--- src/rtl/ring_ngen.sv ---
// ring_ngen: parametrised 1-of-RAILS ring source generator.
//
// Emits CHANNELS lockstep 1-of-RAILS DATA wavefronts separated by NULL
// wavefronts under the NCL completion handshake. The active rail of every
// channel rotates upward by STEP after each DATA wavefront unless hold is set.
// It also provides run/hold control, a wavefront counter and a stall watchdog.
//
// Ports
//   clk     in   1               single clock, rising edge
//   init    in   1               synchronous active-high reset
//   run     in   1               1 = generate wavefronts, 0 = park in NULL
//   hold    in   1               1 = keep the current rails at the DATA->NULL edge
//   TCOMP   in   CHANNELS        sink completion per channel (1 = DATA held)
//   C       out  CHANNELS*RAILS  channel k on C[k*RAILS +: RAILS]; 0 = NULL
//   wcount  out  CNT_W           DATA wavefronts issued since init (wraps)
//   stall   out  1               handshake wait reached TIMEOUT cycles
module ring_ngen #(
  parameter int RAILS     = 3,
  parameter int CHANNELS  = 1,
  parameter int STEP      = 1,
  parameter int INIT_RAIL = 0,
  parameter int CNT_W     = 16,
  parameter int TIMEOUT   = 0
) (
  input  logic                         clk,
  input  logic                         init,
  input  logic                         run,
  input  logic                         hold,
  input  logic [CHANNELS-1:0]          TCOMP,
  output logic [CHANNELS*RAILS-1:0]    C,
  output logic [CNT_W-1:0]             wcount,
  output logic                         stall
);

  localparam int RW = (RAILS > 1) ? $clog2(RAILS) : 1;

  // Reject illegal parameter sets at elaboration.
  if (RAILS < 2) begin : g_err_rails
    $error("ring_ngen: RAILS must be >= 2");
  end
  if (CHANNELS < 1) begin : g_err_channels
    $error("ring_ngen: CHANNELS must be >= 1");
  end
  if (STEP < 0 || STEP >= RAILS) begin : g_err_step
    $error("ring_ngen: STEP must be in 0..RAILS-1");
  end
  if (INIT_RAIL < 0 || INIT_RAIL >= RAILS) begin : g_err_init_rail
    $error("ring_ngen: INIT_RAIL must be in 0..RAILS-1");
  end
  if (CNT_W < 1) begin : g_err_cnt_w
    $error("ring_ngen: CNT_W must be >= 1");
  end
  if (TIMEOUT < 0) begin : g_err_timeout
    $error("ring_ngen: TIMEOUT must be >= 0");
  end

  typedef enum logic {
    NULL_WAIT = 1'b0,
    DATA_WAIT = 1'b1
  } state_t;

  state_t                      state_q, state_d;
  logic [CNT_W-1:0]            wcount_q, wcount_d;
  logic [CHANNELS*RAILS-1:0]   c_q, c_d;
  logic                        allnull, alldata;
  logic                        go_data, go_null;

  // Completion join across channels: a mixed TCOMP vector satisfies neither.
  assign allnull = ~|TCOMP;
  assign alldata = &TCOMP;

  // Single-cycle strobes for the two state transitions.
  assign go_data = (state_q == NULL_WAIT) && allnull && run;
  assign go_null = (state_q == DATA_WAIT) && alldata;

  // ---------------------------------------------------------------------------
  // Control FSM
  // ---------------------------------------------------------------------------
  always_comb begin
    state_d  = state_q;
    wcount_d = wcount_q;
    unique case (state_q)
      NULL_WAIT: begin
        if (allnull && run) begin
          state_d  = DATA_WAIT;
          wcount_d = wcount_q + CNT_W'(1);
        end
      end
      DATA_WAIT: begin
        if (alldata) begin
          state_d = NULL_WAIT;
        end
      end
      default: begin
        state_d = NULL_WAIT;
      end
    endcase
  end

  always_ff @(posedge clk) begin
    if (init) begin
      state_q  <= NULL_WAIT;
      wcount_q <= '0;
      c_q      <= '0;
    end else begin
      state_q  <= state_d;
      wcount_q <= wcount_d;
      c_q      <= c_d;
    end
  end

  // ---------------------------------------------------------------------------
  // Per-channel rail pointer and output encoding
  // ---------------------------------------------------------------------------
  for (genvar gi = 0; gi < CHANNELS; gi++) begin : g_ch
    localparam logic [RW-1:0] RAIL_RST = RW'((INIT_RAIL + gi) % RAILS);

    logic [RW-1:0]    rail_q, rail_d;
    logic [RW:0]      rail_sum;
    logic [RW-1:0]    rail_next;
    logic [RAILS-1:0] onehot;

    // rail + STEP never exceeds 2*(RAILS-1), so one conditional subtract
    // gives an exact modulo for any RAILS, power of two or not.
    assign rail_sum  = {1'b0, rail_q} + (RW+1)'(STEP);
    assign rail_next = (rail_sum >= (RW+1)'(RAILS)) ?
                       RW'(rail_sum - (RW+1)'(RAILS)) : rail_sum[RW-1:0];

    // Rotation happens on the DATA->NULL edge so the next DATA already sees
    // the new value; hold freezes it for exactly that edge.
    assign rail_d = (go_null && !hold) ? rail_next : rail_q;

    assign onehot = RAILS'(1) << rail_q;

    // C only ever switches between all-zero and a full one-hot code.
    assign c_d[gi*RAILS +: RAILS] = go_data ? onehot :
                                    go_null ? '0     :
                                              c_q[gi*RAILS +: RAILS];

    always_ff @(posedge clk) begin
      if (init) begin
        rail_q <= RAIL_RST;
      end else begin
        rail_q <= rail_d;
      end
    end
  end

  // ---------------------------------------------------------------------------
  // Stall watchdog
  // ---------------------------------------------------------------------------
  if (TIMEOUT > 0) begin : g_wd
    localparam int TW = $clog2(TIMEOUT + 1);

    logic [TW-1:0] wait_q, wait_d;
    logic          stall_q, stall_d;
    logic          wait_en;

    // A parked source (NULL with run low) is idle, not stalled.
    assign wait_en = (state_q == DATA_WAIT) || run;

    always_comb begin
      wait_d = wait_q;
      if (go_data || go_null) begin
        wait_d = '0;
      end else if (wait_en && (wait_q != TW'(TIMEOUT))) begin
        wait_d = wait_q + TW'(1);
      end
      // Counter saturates at TIMEOUT, so equality keeps stall asserted.
      stall_d = (wait_d == TW'(TIMEOUT));
    end

    always_ff @(posedge clk) begin
      if (init) begin
        wait_q  <= '0;
        stall_q <= 1'b0;
      end else begin
        wait_q  <= wait_d;
        stall_q <= stall_d;
      end
    end

    assign stall = stall_q;
  end else begin : g_no_wd
    assign stall = 1'b0;
  end

  assign C      = c_q;
  assign wcount = wcount_q;

endmodule

--- config.mk ---
export PLATFORM = ihp-sg13g2
export DESIGN_NAME = ring_ngen
export DESIGN_NICKNAME = d
export VERILOG_FILES = /design/src/rtl/ring_ngen.sv
export SDC_FILE = /design/constraint.sdc
export NUM_CORES = 1
export LEC_CHECK = 0
export ABC_AREA = 1
export BUFFER_PORTS_ARGS = -buffer_cell sg13g2_buf_4
export CORE_AREA = 20 20 83 86
export CTS_BUF_LIST = sg13g2_buf_16
export DETAILED_ROUTE_END_ITERATION = 8
export DIE_AREA = 0 0 103 106
export GPL_TIMING_DRIVEN = 0
export PLACE_DENSITY = 0.81
export SLEW_MARGIN = 0
export SYNTH_ARGS = -nofsm -noshare
export SYNTH_HDL_FRONTEND = slang
export SYNTH_SLANG_ARGS = --single-unit
export TNS_END_PERCENT = 20
--- constraint.sdc ---
create_clock -name clk -period 4.2 [get_ports clk]
set_input_delay 0.42 -clock clk [delete_from_list [all_inputs] [get_ports clk]]
set_output_delay 0.42 -clock clk [all_outputs]
set_load 0.02 [all_outputs]
==> metrics.cfg, run 1 <==
[routing]
vias=820
ant_nets=0
wire_per_inst_um=18.2
wl_metal3_um=1250
drtIter0Drc=43
remaining_drc_errors=0
wl_um=3090
drt-metal2-wl_um=1790
via_per_inst=4.82
wl_metal4_um=46
dr.pass1.iters=4

[flow_run]
maxCapViolations=0

[die]
start_util=0.494
n_tap_cell=0
die_y_um=106
chipWidth_um=103
die_area_um2=10900
ioPinCount=25
core_um2=3770
placementRows=16

[setup_path]
critPathArrivalTime_ns=1.85
required_ns=4.21
reg2reg_to=wcount[15]
start_kind=input pin
rrSetupSlack_ns=2.51
path_class=in2reg
crit_path_frequent_cell=nor3_2
worst_r2r_startpoint=state_q
max_stage_delay_ns=0.24
critPathSlowestCell=nand4_1
ff2ff_path_depth=8
worstPathCellList=buf_4, inv_2, nor3_2, nand4_1, nor3_2, nand4_1, nor3_2, nand3_1, nand2b_2, nor2b_2
crit_path_end_kind=register
critPathMaxFanout=8

[worst_hold_path]
hold_path.class=reg2reg
hold_end=C[2]
min_from=C[2]
holdPathStages=2

[timing]
fin_crit_ns=1.84
final.setup.tns_ns=0
finalWorstSetupSlack_ns=2.36
tightest_slew_ns=0.244
slew_violations=0
whs_ns=0.303
max_freq_mhz=544
rsz0062_at_grt=false
setup_viol=0
maxSlewHeadroom=0.903
fin_skew_ns=0.00124
hold_viol_final=0
drv_fanout=0
fin_crit_sh=0.438

[grt]
grt_pass1_vias=854
antenna_found_initial=0
gr-total-overflow=0
grt_usage=0.0444
grt_max_degree=9
grt_pass1_wl_um=5140

[final_layout]
fillers=175
antenna_cells=0
nets=175
area_growth_syn_to_layout_pct=39.6
mostFrequentLayoutCell=buf_4
final_cell_area_um2=2600
post-route-util=0.689
drive_gt1_frac=0.224
layout_common_cells=buf_4 (23), dfrbpq_1 (22), tiehi (22)

[placed_design]
gp_congestion=0.527
dpl.hpwl_um=2500
io_buffer_count=23
dpl_cell_area_um2=2360
preCtsSetupSlack_ns=2.22

[status]
status=completed

[logic_synthesis]
yosys.area.top_type_share=0.578
ys_warn_count=1
ys_seq_area_frac=0.578
syn-mean-instance-area_um2=15.9
syn_area_um2=1860
synth_area_leader_cell=dfrbpq_1
synth_seq_cells=22
ys_types=20
netlist_instances=117
yosys-top-cells-area=dfrbpq_1 (58%), nor3_1 (7.8%), nor2_1 (7.4%), inv_1 (4.7%), nand2_1 (4.7%)

[clocking]
cts_resized=0
cts_buffers=5
htree_levels=2
ctsRootBufferMaster=buf_16
clock-sinks=22
tritoncts=built
postCtsSetupBuffers=0
hold_buffers=0
clk_path_buf_depth=2
clk_pin_slew_worst_paths_ns=0.02
clk_latency_ns=0.13

[pwr]
power_density_nw_per_um2=208
leakage_uw=0.0926
worst_ir_drop_vdd_v=0.00165

## per-stage QoR
stage / power (µW) / cells
finish: 542 / 170
global route: 557 / 170
CTS: 546 / 170
detailed placement: 305 / 163
global placement: 304 / 161
floorplan: 298 / 138
## worst max-delay path by stage
stage	startpoint	slack, ns	depth (start not counted)	end
after floorplan	TCOMP	2.57	8	wcount[15]
after global placement	run	2.31	10	wcount[15]
after detailed placement	run	2.22	10	wcount[15]
after CTS	run	2.35	10	wcount[15]
after global routing	run	2.21	10	wcount[15]
final	run	2.36	10	wcount[15]
## power breakdown
group / switching (µW) / internal (µW) / total (µW)
Combinational: 9.06 / 5.77 / 14.9
Clock: 64.5 / 175 / 239
Sequential: 1.26 / 287 / 288
## cell families (layout without fill, tap and decap cells)
| group | count (synthesis) | after routing | share of synthesized area |
|---|---|---|---|
| compound gates | 6 | 6 | 0.0292 |
| buf+inv | 20 | 52 | 0.0623 |
| flops | 22 | 22 | 0.578 |
| other cells | 2 | 23 | 0.00779 |
| simple gates | 67 | 67 | 0.322 |
## per-layer routing
metal | track usage | vias up | share of wire
Metal3 | 0.0642 | 12 | 0.41
Metal4 | 0 | 0 | 0.015
Metal1 | - | 475 | -
Metal2 | 0.122 | 333 | 0.58
Metal5 | 0 | - | 0
## critical path, delay by kind of cell
kind | cells | cell delay, ns
buffers and inverters | 2 | 0.10
AND/OR/NAND/NOR | 8 | 1.35
## flip-flops by register name, summed over array words and instances, names as in the netlist
register     count
C                3
wcount          16
state_q          1
g_ch.rail_q      2
## cell usage after synthesis (all sizes together)
cell type and n:
inv 17, tielo 1, nor2 21, nand3b 1, nor2b 5, nand2b 1, nand2 13, o21ai 1
tiehi 1, nor3 19, buf 3, nand4 3, dfrbpq 22, a21oi 5, nand3 4
## area by class of cell
type | count | area (µm²) | share of cell area
Inverter | 17 | 94.3 | 0.0363
Clock inverter | 2 | 10.9 | 0.00418
Multi-Input combinational cell | 73 | 655 | 0.252
Sequential cell | 22 | 1080 | 0.414
Tie cell | 23 | 167 | 0.0642
Buffer | 3 | 21.8 | 0.00837
Clock buffer | 5 | 227 | 0.0872
Timing Repair Buffer | 25 | 348 | 0.134
Note: power is estimated with default switching activity, not from simulation.
==> run 2, diff against run 1 <==
--- a/config.mk
+++ b/config.mk
@@ -7,12 +7,12 @@
 export LEC_CHECK = 0
 export ABC_AREA = 1
 export BUFFER_PORTS_ARGS = -buffer_cell sg13g2_buf_4
-export CORE_AREA = 20 20 83 86
+export CORE_MARGIN = 20
+export CORE_UTILIZATION = 48
 export CTS_BUF_LIST = sg13g2_buf_16
 export DETAILED_ROUTE_END_ITERATION = 8
-export DIE_AREA = 0 0 103 106
 export GPL_TIMING_DRIVEN = 0
-export PLACE_DENSITY = 0.81
+export PLACE_DENSITY = 0.84
 export SLEW_MARGIN = 0
 export SYNTH_ARGS = -nofsm -noshare
 export SYNTH_HDL_FRONTEND = slang
==> constraint.sdc (replaced) <==
create_clock -name clk -period 1.5 [get_ports clk]
set_input_delay 0.15 -clock clk [delete_from_list [all_inputs] [get_ports clk]]
set_output_delay 0.15 -clock clk [all_outputs]
set_load 0.02 [all_outputs]
==> run 2 against run 1 <==
Compared with the run above:
- clock skew fell by 0.00097 ns
- flip-flop and latch count did not move
- sequential share of layout area fell by 1.2 points
- die area fell by 4.1%
- count of clock-buffer cells in the layout did not move
- critical endpoint is now wcount[14]
- largest power group unchanged
==> metrics.cfg, run 2 (synthesis results as in run 1) <==
[status]
status=completed

[routing]
wire_per_inst_um=18.6  ; +2.0%
dr.pass1.iters=4  ; unchanged
ant_nets=0  ; unchanged
via_per_inst=4.72  ; -2.2%
vias=844  ; +2.9%
remaining_drc_errors=0  ; unchanged
drtIter0Drc=30  ; -30%
wl_um=3320  ; +7.4%

[setup_path]
worst_r2r_startpoint=wcount[1]
setup.worst_path.end=wcount[14]
reg2reg_to=wcount[14]
worstPathCellList=nand2_2, nor2b_2, nand4_1, nor3_2, nand4_1, buf_4, buf_1, nor2_2, nand2_2, nor2_2, o21ai_1, nor2b_1
rrSetupSlack_ns=0.09  ; -2.42 ns
critPathMaxFanout=3  ; -5
critPathSlowestCell=dfrbpq_1
start_kind=register
crit_path_end_kind=register
critPathArrivalTime_ns=1.42  ; -0.43 ns
max_stage_delay_ns=0.20  ; -0.04 ns
worstSetupStartpoint=wcount[1]
path_class=reg2reg
required_ns=1.51  ; -2.70 ns
ff2ff_path_depth=12  ; +4

[die]
die_area_um2=10500  ; -4.1%
ioPinCount=25  ; unchanged
placementRows=15  ; -1
n_tap_cell=0  ; unchanged
chipWidth_um=102  ; -0.67%
start_util=0.531  ; +0.0370
die_y_um=102  ; -3.5%
core_um2=3510  ; -7.0%

[timing]
final.setup.tns_ns=0  ; unchanged
hold_viol_final=0  ; unchanged
maxSlewHeadroom=0.935  ; +0.0322
fin_skew_ns=0.000267  ; -0.000973 ns
fin_crit_sh=0.938
fin_crit_ns=1.41
setup_viol=0  ; unchanged
tightest_slew_ns=0.163  ; -0.0808 ns
finalWorstSetupSlack_ns=0.0935  ; -2.27 ns
max_freq_mhz=711
slew_violations=0  ; unchanged
drv_fanout=0  ; unchanged

[final_layout]
mostFrequentLayoutCell=buf_4
largest_reg_flops=16  ; unchanged
post-route-util=0.764  ; +0.0749
nets=184  ; +5.1%
antenna_cells=0  ; unchanged
drive_gt1_frac=0.235  ; +0.0111
layout_common_cells=buf_4 (24), tiehi (22), dfrbpq_1 (21)
final_cell_area_um2=2680  ; +3.1%
area_growth_syn_to_layout_pct=44.0

[placed_design]
dpl_cell_area_um2=2360  ; unchanged
preCtsSetupSlack_ns=-0.223  ; -2.44 ns
dpl.hpwl_um=2570  ; +3.1%
io_buffer_count=23  ; unchanged
gp_congestion=0.499  ; -5.3%

[pwr]
power_density_nw_per_um2=565  ; +170%
worst_ir_drop_vdd_v=0.00341  ; +110%
leakage_uw=0.0718  ; -22%

[grt]
antenna_found_initial=0  ; unchanged
grt_max_degree=9  ; unchanged
grt_pass1_wl_um=5260  ; +2.3%
gr-total-overflow=0  ; unchanged
grt_usage=0.0460  ; +0.00158
grt_pass1_vias=874  ; +2.3%

[worst_hold_path]
hold_path.class=in2reg
holdPathStages=2  ; unchanged

[clocking]
clk_path_buf_depth=2  ; unchanged
clk_pin_slew_worst_paths_ns=0.02  ; about the same
htree_levels=2  ; unchanged
ctsRootBufferMaster=buf_16
clk_latency_ns=0.13  ; about the same
cts_buffers=5  ; unchanged
clock-sinks=22  ; unchanged
tritoncts=built
hold_buffers=0  ; unchanged

[flow_run]
maxCapViolations=0  ; unchanged

[run 2: changes by cell type in the layout (fill, tap and decap cells not counted)]
cell / previous run / this run
dfrbpq_2: 0 / 1
nand2_2: 1 / 2
buf_1: 5 / 13
nor2b_2: 2 / 3
nor2b_1: 3 / 2
dfrbpq_1: 22 / 21
nand2_1: 12 / 11
buf_4: 23 / 24
[run 2: final cells by class]
| type | instances | area [µm²] |
|---|---|---|
| flip-flops and latches | 22 | 1080 |
| fillers | 153 | 827 |
| multi-input cells | 73 | 662 |
| repair buffers | 34 | 421 |
| clock buffers | 5 | 227 |
| tie cells | 23 | 167 |
| inverters | 17 | 94.3 |
| plain buffers | 3 | 21.8 |
| clock inverters | 2 | 10.9 |
[run 2: per-layer routing]
layer / wire (µm) / global-route usage
Metal2: 1940 / 0.125
Metal3: 1330 / 0.0667
Metal5: 0 / 0
Metal4: 47 / 0
[run 2: per-stage QoR]
step                total power [µW]  std cells  hold slack, ns
finish                          1520        179           0.167
global route                    1550        179           0.162
CTS                             1520        173           0.161
detailed placement               853        163           0.302
global placement                 851        161           0.298
floorplan                        835        138           0.209
[run 2: critical path: cells and delay by family, from the launching register on]
kind                   cells  cell delay [ns]
buffers and inverters      2             0.18
flip-flops                 1             0.20
AND/OR/NAND/NOR            9             0.83
AO/OA/AOI/OAI              1             0.07
[run 2: worst min path at each step]
stage	startpoint	end
6_report	TCOMP	state_q
5_1_grt	TCOMP	state_q
4_1_cts	TCOMP	state_q
3_5_place_dp	C[0]	C[0]
3_3_place_gp	TCOMP	state_q
2_1_floorplan	TCOMP	state_q
[run 2: where the power goes]
part / total, µW / switching (µW) / internal (µW)
Sequential: 808 / 3.66 / 804
Clock: 665 / 176 / 489
Combinational: 42.6 / 25.9 / 16.6
Total: 1520 / 206 / 1310
[run 2: timing repair]
| item | 4_1_cts | 5_1_grt |
|---|---|---|
| gates cloned | 0 | 0 |
| setup endpoints to repair | 5 | 4 |
| setup buffers | 3 | 6 |
| pin swaps | 3 | 5 |
| hold endpoints to repair | 0 | 0 |
| resized for setup | 0 | 3 |
==> run 3, diff against run 2 <==
--- a/config.mk
+++ b/config.mk
@@ -7,12 +7,12 @@
 export LEC_CHECK = 0
 export ABC_AREA = 1
 export BUFFER_PORTS_ARGS = -buffer_cell sg13g2_buf_4
-export CORE_MARGIN = 20
-export CORE_UTILIZATION = 48
+export CORE_AREA = 20 20 83 86
 export CTS_BUF_LIST = sg13g2_buf_16
 export DETAILED_ROUTE_END_ITERATION = 8
+export DIE_AREA = 0 0 103 106
 export GPL_TIMING_DRIVEN = 0
-export PLACE_DENSITY = 0.84
+export PLACE_DENSITY = 0.81
 export SLEW_MARGIN = 0
 export SYNTH_ARGS = -nofsm -noshare
 export SYNTH_HDL_FRONTEND = slang
==> constraint.sdc (replaced) <==
create_clock -name clk -period 1.56 [get_ports clk]
set_input_delay 0.156 -clock clk [delete_from_list [all_inputs] [get_ports clk]]
set_output_delay 0.156 -clock clk [all_outputs]
set_load 0.02 [all_outputs]
==> run 3 against run 2 <==
Compared with the run above:
- non-clock buffer count shrank 1
- wire length shrank 1.8%
- utilization shrank 5.6 points
- critical path depth shrank 2
- hold slack gained 0.011 ns
- cell area shrank 0.41%
- die area grew 4.3%
- combinational power shrank 3%
- clock power shrank 3%
- sequential power shrank 3.8%
==> metrics.cfg, run 3 (synthesis results as in run 1) <==
[setup_path]
critPathArrivalTime_ns=1.49  ; +0.07 ns
critPathSlowestCell=dfrbpq_2
max_stage_delay_ns=0.20  ; about the same
worst_r2r_startpoint=wcount[0]
worstPathCellList=nand2_2, nor2b_2, nand4_1, nor3_2, nand4_1, buf_2, nor3_2, nand3_1, nand2b_2, nor2b_2
cp_num_cells=10  ; -2
crit_buf_inv=1  ; -1
reg2reg_to=wcount[15]
crit_path_end_kind=register
ff2ff_path_depth=10  ; -2
critPathMaxFanout=4  ; +1
required_ns=1.57  ; +0.06 ns
path_class=reg2reg
critPathTopFamily=simple AND/OR/NAND/NOR gates
worstSetupStartpoint=wcount[0]
setup.worst_path.end=wcount[15]
start_kind=register
rrSetupSlack_ns=0.08  ; about the same

[clocking]
clock-sinks=22  ; unchanged
hold_buffers=0  ; unchanged
tritoncts=built
clk_pin_slew_worst_paths_ns=0.02  ; about the same
ctsRootBufferMaster=buf_16
cts_buffers=5  ; unchanged
htree_levels=2  ; unchanged
clk_path_buf_depth=2  ; unchanged
clk_latency_ns=0.13  ; about the same

[final_layout]
drive_gt1_frac=0.242  ; +0.00694
area_growth_syn_to_layout_pct=43.4
mostFrequentLayoutCell=buf_4
largest_reg_flops=16  ; unchanged
antenna_cells=0  ; unchanged
fillers=174  ; +14%
layout_common_cells=buf_4 (23), tiehi (22), dfrbpq_1 (20)
nets=183  ; -0.54%

[die]
ioPinCount=25  ; unchanged
core_um2=3770  ; +7.5%
die_area_um2=10900  ; +4.3%
start_util=0.494  ; -0.0370
chipWidth_um=103  ; +0.68%
die_y_um=106  ; +3.6%
placementRows=16  ; +1
n_tap_cell=0  ; unchanged

[timing]
drv_fanout=0  ; unchanged
slew_violations=0  ; unchanged
hold_viol_final=0  ; unchanged
setup_viol=0  ; unchanged
max_freq_mhz=676  ; -4.9%
fin_crit_sh=0.948  ; +0.0108
maxSlewHeadroom=0.931  ; -0.00388
fin_crit_ns=1.48  ; +0.0732 ns
tightest_slew_ns=0.173  ; +0.00974 ns
fin_skew_ns=0.00163  ; +0.00137 ns
whs_ns=0.178  ; +0.0113 ns

[routing]
wl_metal4_um=72  ; +53%
drtIter0Drc=52  ; +73%
drt-metal2-wl_um=1900  ; -2.2%
vias=864  ; +2.4%
remaining_drc_errors=0  ; unchanged
wire_per_inst_um=18.3  ; -1.3%
via_per_inst=4.85  ; +2.9%
wl_metal3_um=1290  ; -3.3%
dr.pass1.iters=4  ; unchanged
wl_um=3260  ; -1.8%
ant_nets=0  ; unchanged

[flow_run]
maxCapViolations=0  ; unchanged

[pwr]
power_density_nw_per_um2=548  ; -3.0%
worst_ir_drop_vdd_v=0.00401  ; +18%
p_total_uw=1460  ; -3.4%
leakage_uw=0.0886  ; +23%

[placed_design]
gp_congestion=0.527  ; +5.6%
dpl.hpwl_um=2500  ; -3.0%
io_buffer_count=23  ; unchanged

[grt]
antenna_found_initial=0  ; unchanged
gr-total-overflow=0  ; unchanged
grt_pass1_vias=868  ; -0.69%
grt_usage=0.0451  ; -0.000909
grt_max_degree=9  ; unchanged
grt_pass1_wl_um=5200  ; -1.1%

[status]
status=completed

[worst_hold_path]
hold_path.class=in2reg

## run 3: worst register-to-register path: stages, from the launching register on
cell,delay (ns)
dfrbpq_2,0.20
nand2_2,0.07
nor2b_2,0.06
nand4_1,0.18
nor3_2,0.16
nand4_1,0.13
buf_2,0.11
nor3_2,0.16
nand3_1,0.15
nand2b_2,0.04
nor2b_2,0.10
## run 3: how the worst min path moves through the flow
stage,from,end,slack (ns),cells after the start
floorplan,TCOMP,state_q,0.21,1
global placement,C[2],C[2],0.30,2
detailed placement,C[2],C[2],0.30,2
CTS,TCOMP,state_q,0.16,2
global route,TCOMP,state_q,0.18,2
finish,TCOMP,state_q,0.18,2
## run 3: per-stage QoR
stage | util | TNS (ns) | std cells | instance area (µm²) | setup WS, ns
4_1_cts | 0.696 | 0 | 173 | 2630 | 0.0528
6_report | 0.708 | 0 | 178 | 2670 | 0.0804
5_1_grt | 0.708 | -0.0941 | 178 | 2670 | -0.0494
3_5_place_dp | 0.626 | -0.446 | 163 | 2360 | -0.160
3_3_place_gp | 0.623 | -0.106 | 161 | 2350 | -0.0681
2_1_floorplan | - | 0 | 138 | 2020 | 0.144
## run 3: report_power, final
group,internal (µW),switching [µW]
registers,773,3.70
clock network,470,176
logic,16.0,25.2
total,1260,205
## run 3: layout make-up
| cell class | count | area [µm²] | area share |
|---|---|---|---|
| buffer | 3 | 21.8 | 0.00815 |
| clock buffer | 5 | 227 | 0.0849 |
| clock inverter | 2 | 10.9 | 0.00407 |
| inverter | 17 | 94.3 | 0.0353 |
| multi-input combinational | 73 | 662 | 0.248 |
| sequential | 22 | 1080 | 0.405 |
| tie | 23 | 167 | 0.0625 |
| timing repair buffer | 33 | 408 | 0.153 |
## run 3: repair_timing
item,CTS,global route
endpoints found under the setup margin,4,4
cloned,0,0
setup buffers,3,5
pin swaps,3,4
resized for setup,0,4
## run 3: per-layer routing
layer	up-vias	track usage	share of wire
Metal5	-	0	0
Metal4	0	0	0.022
Metal1	488	-	-
Metal2	361	0.125	0.58
Metal3	15	0.0645	0.39
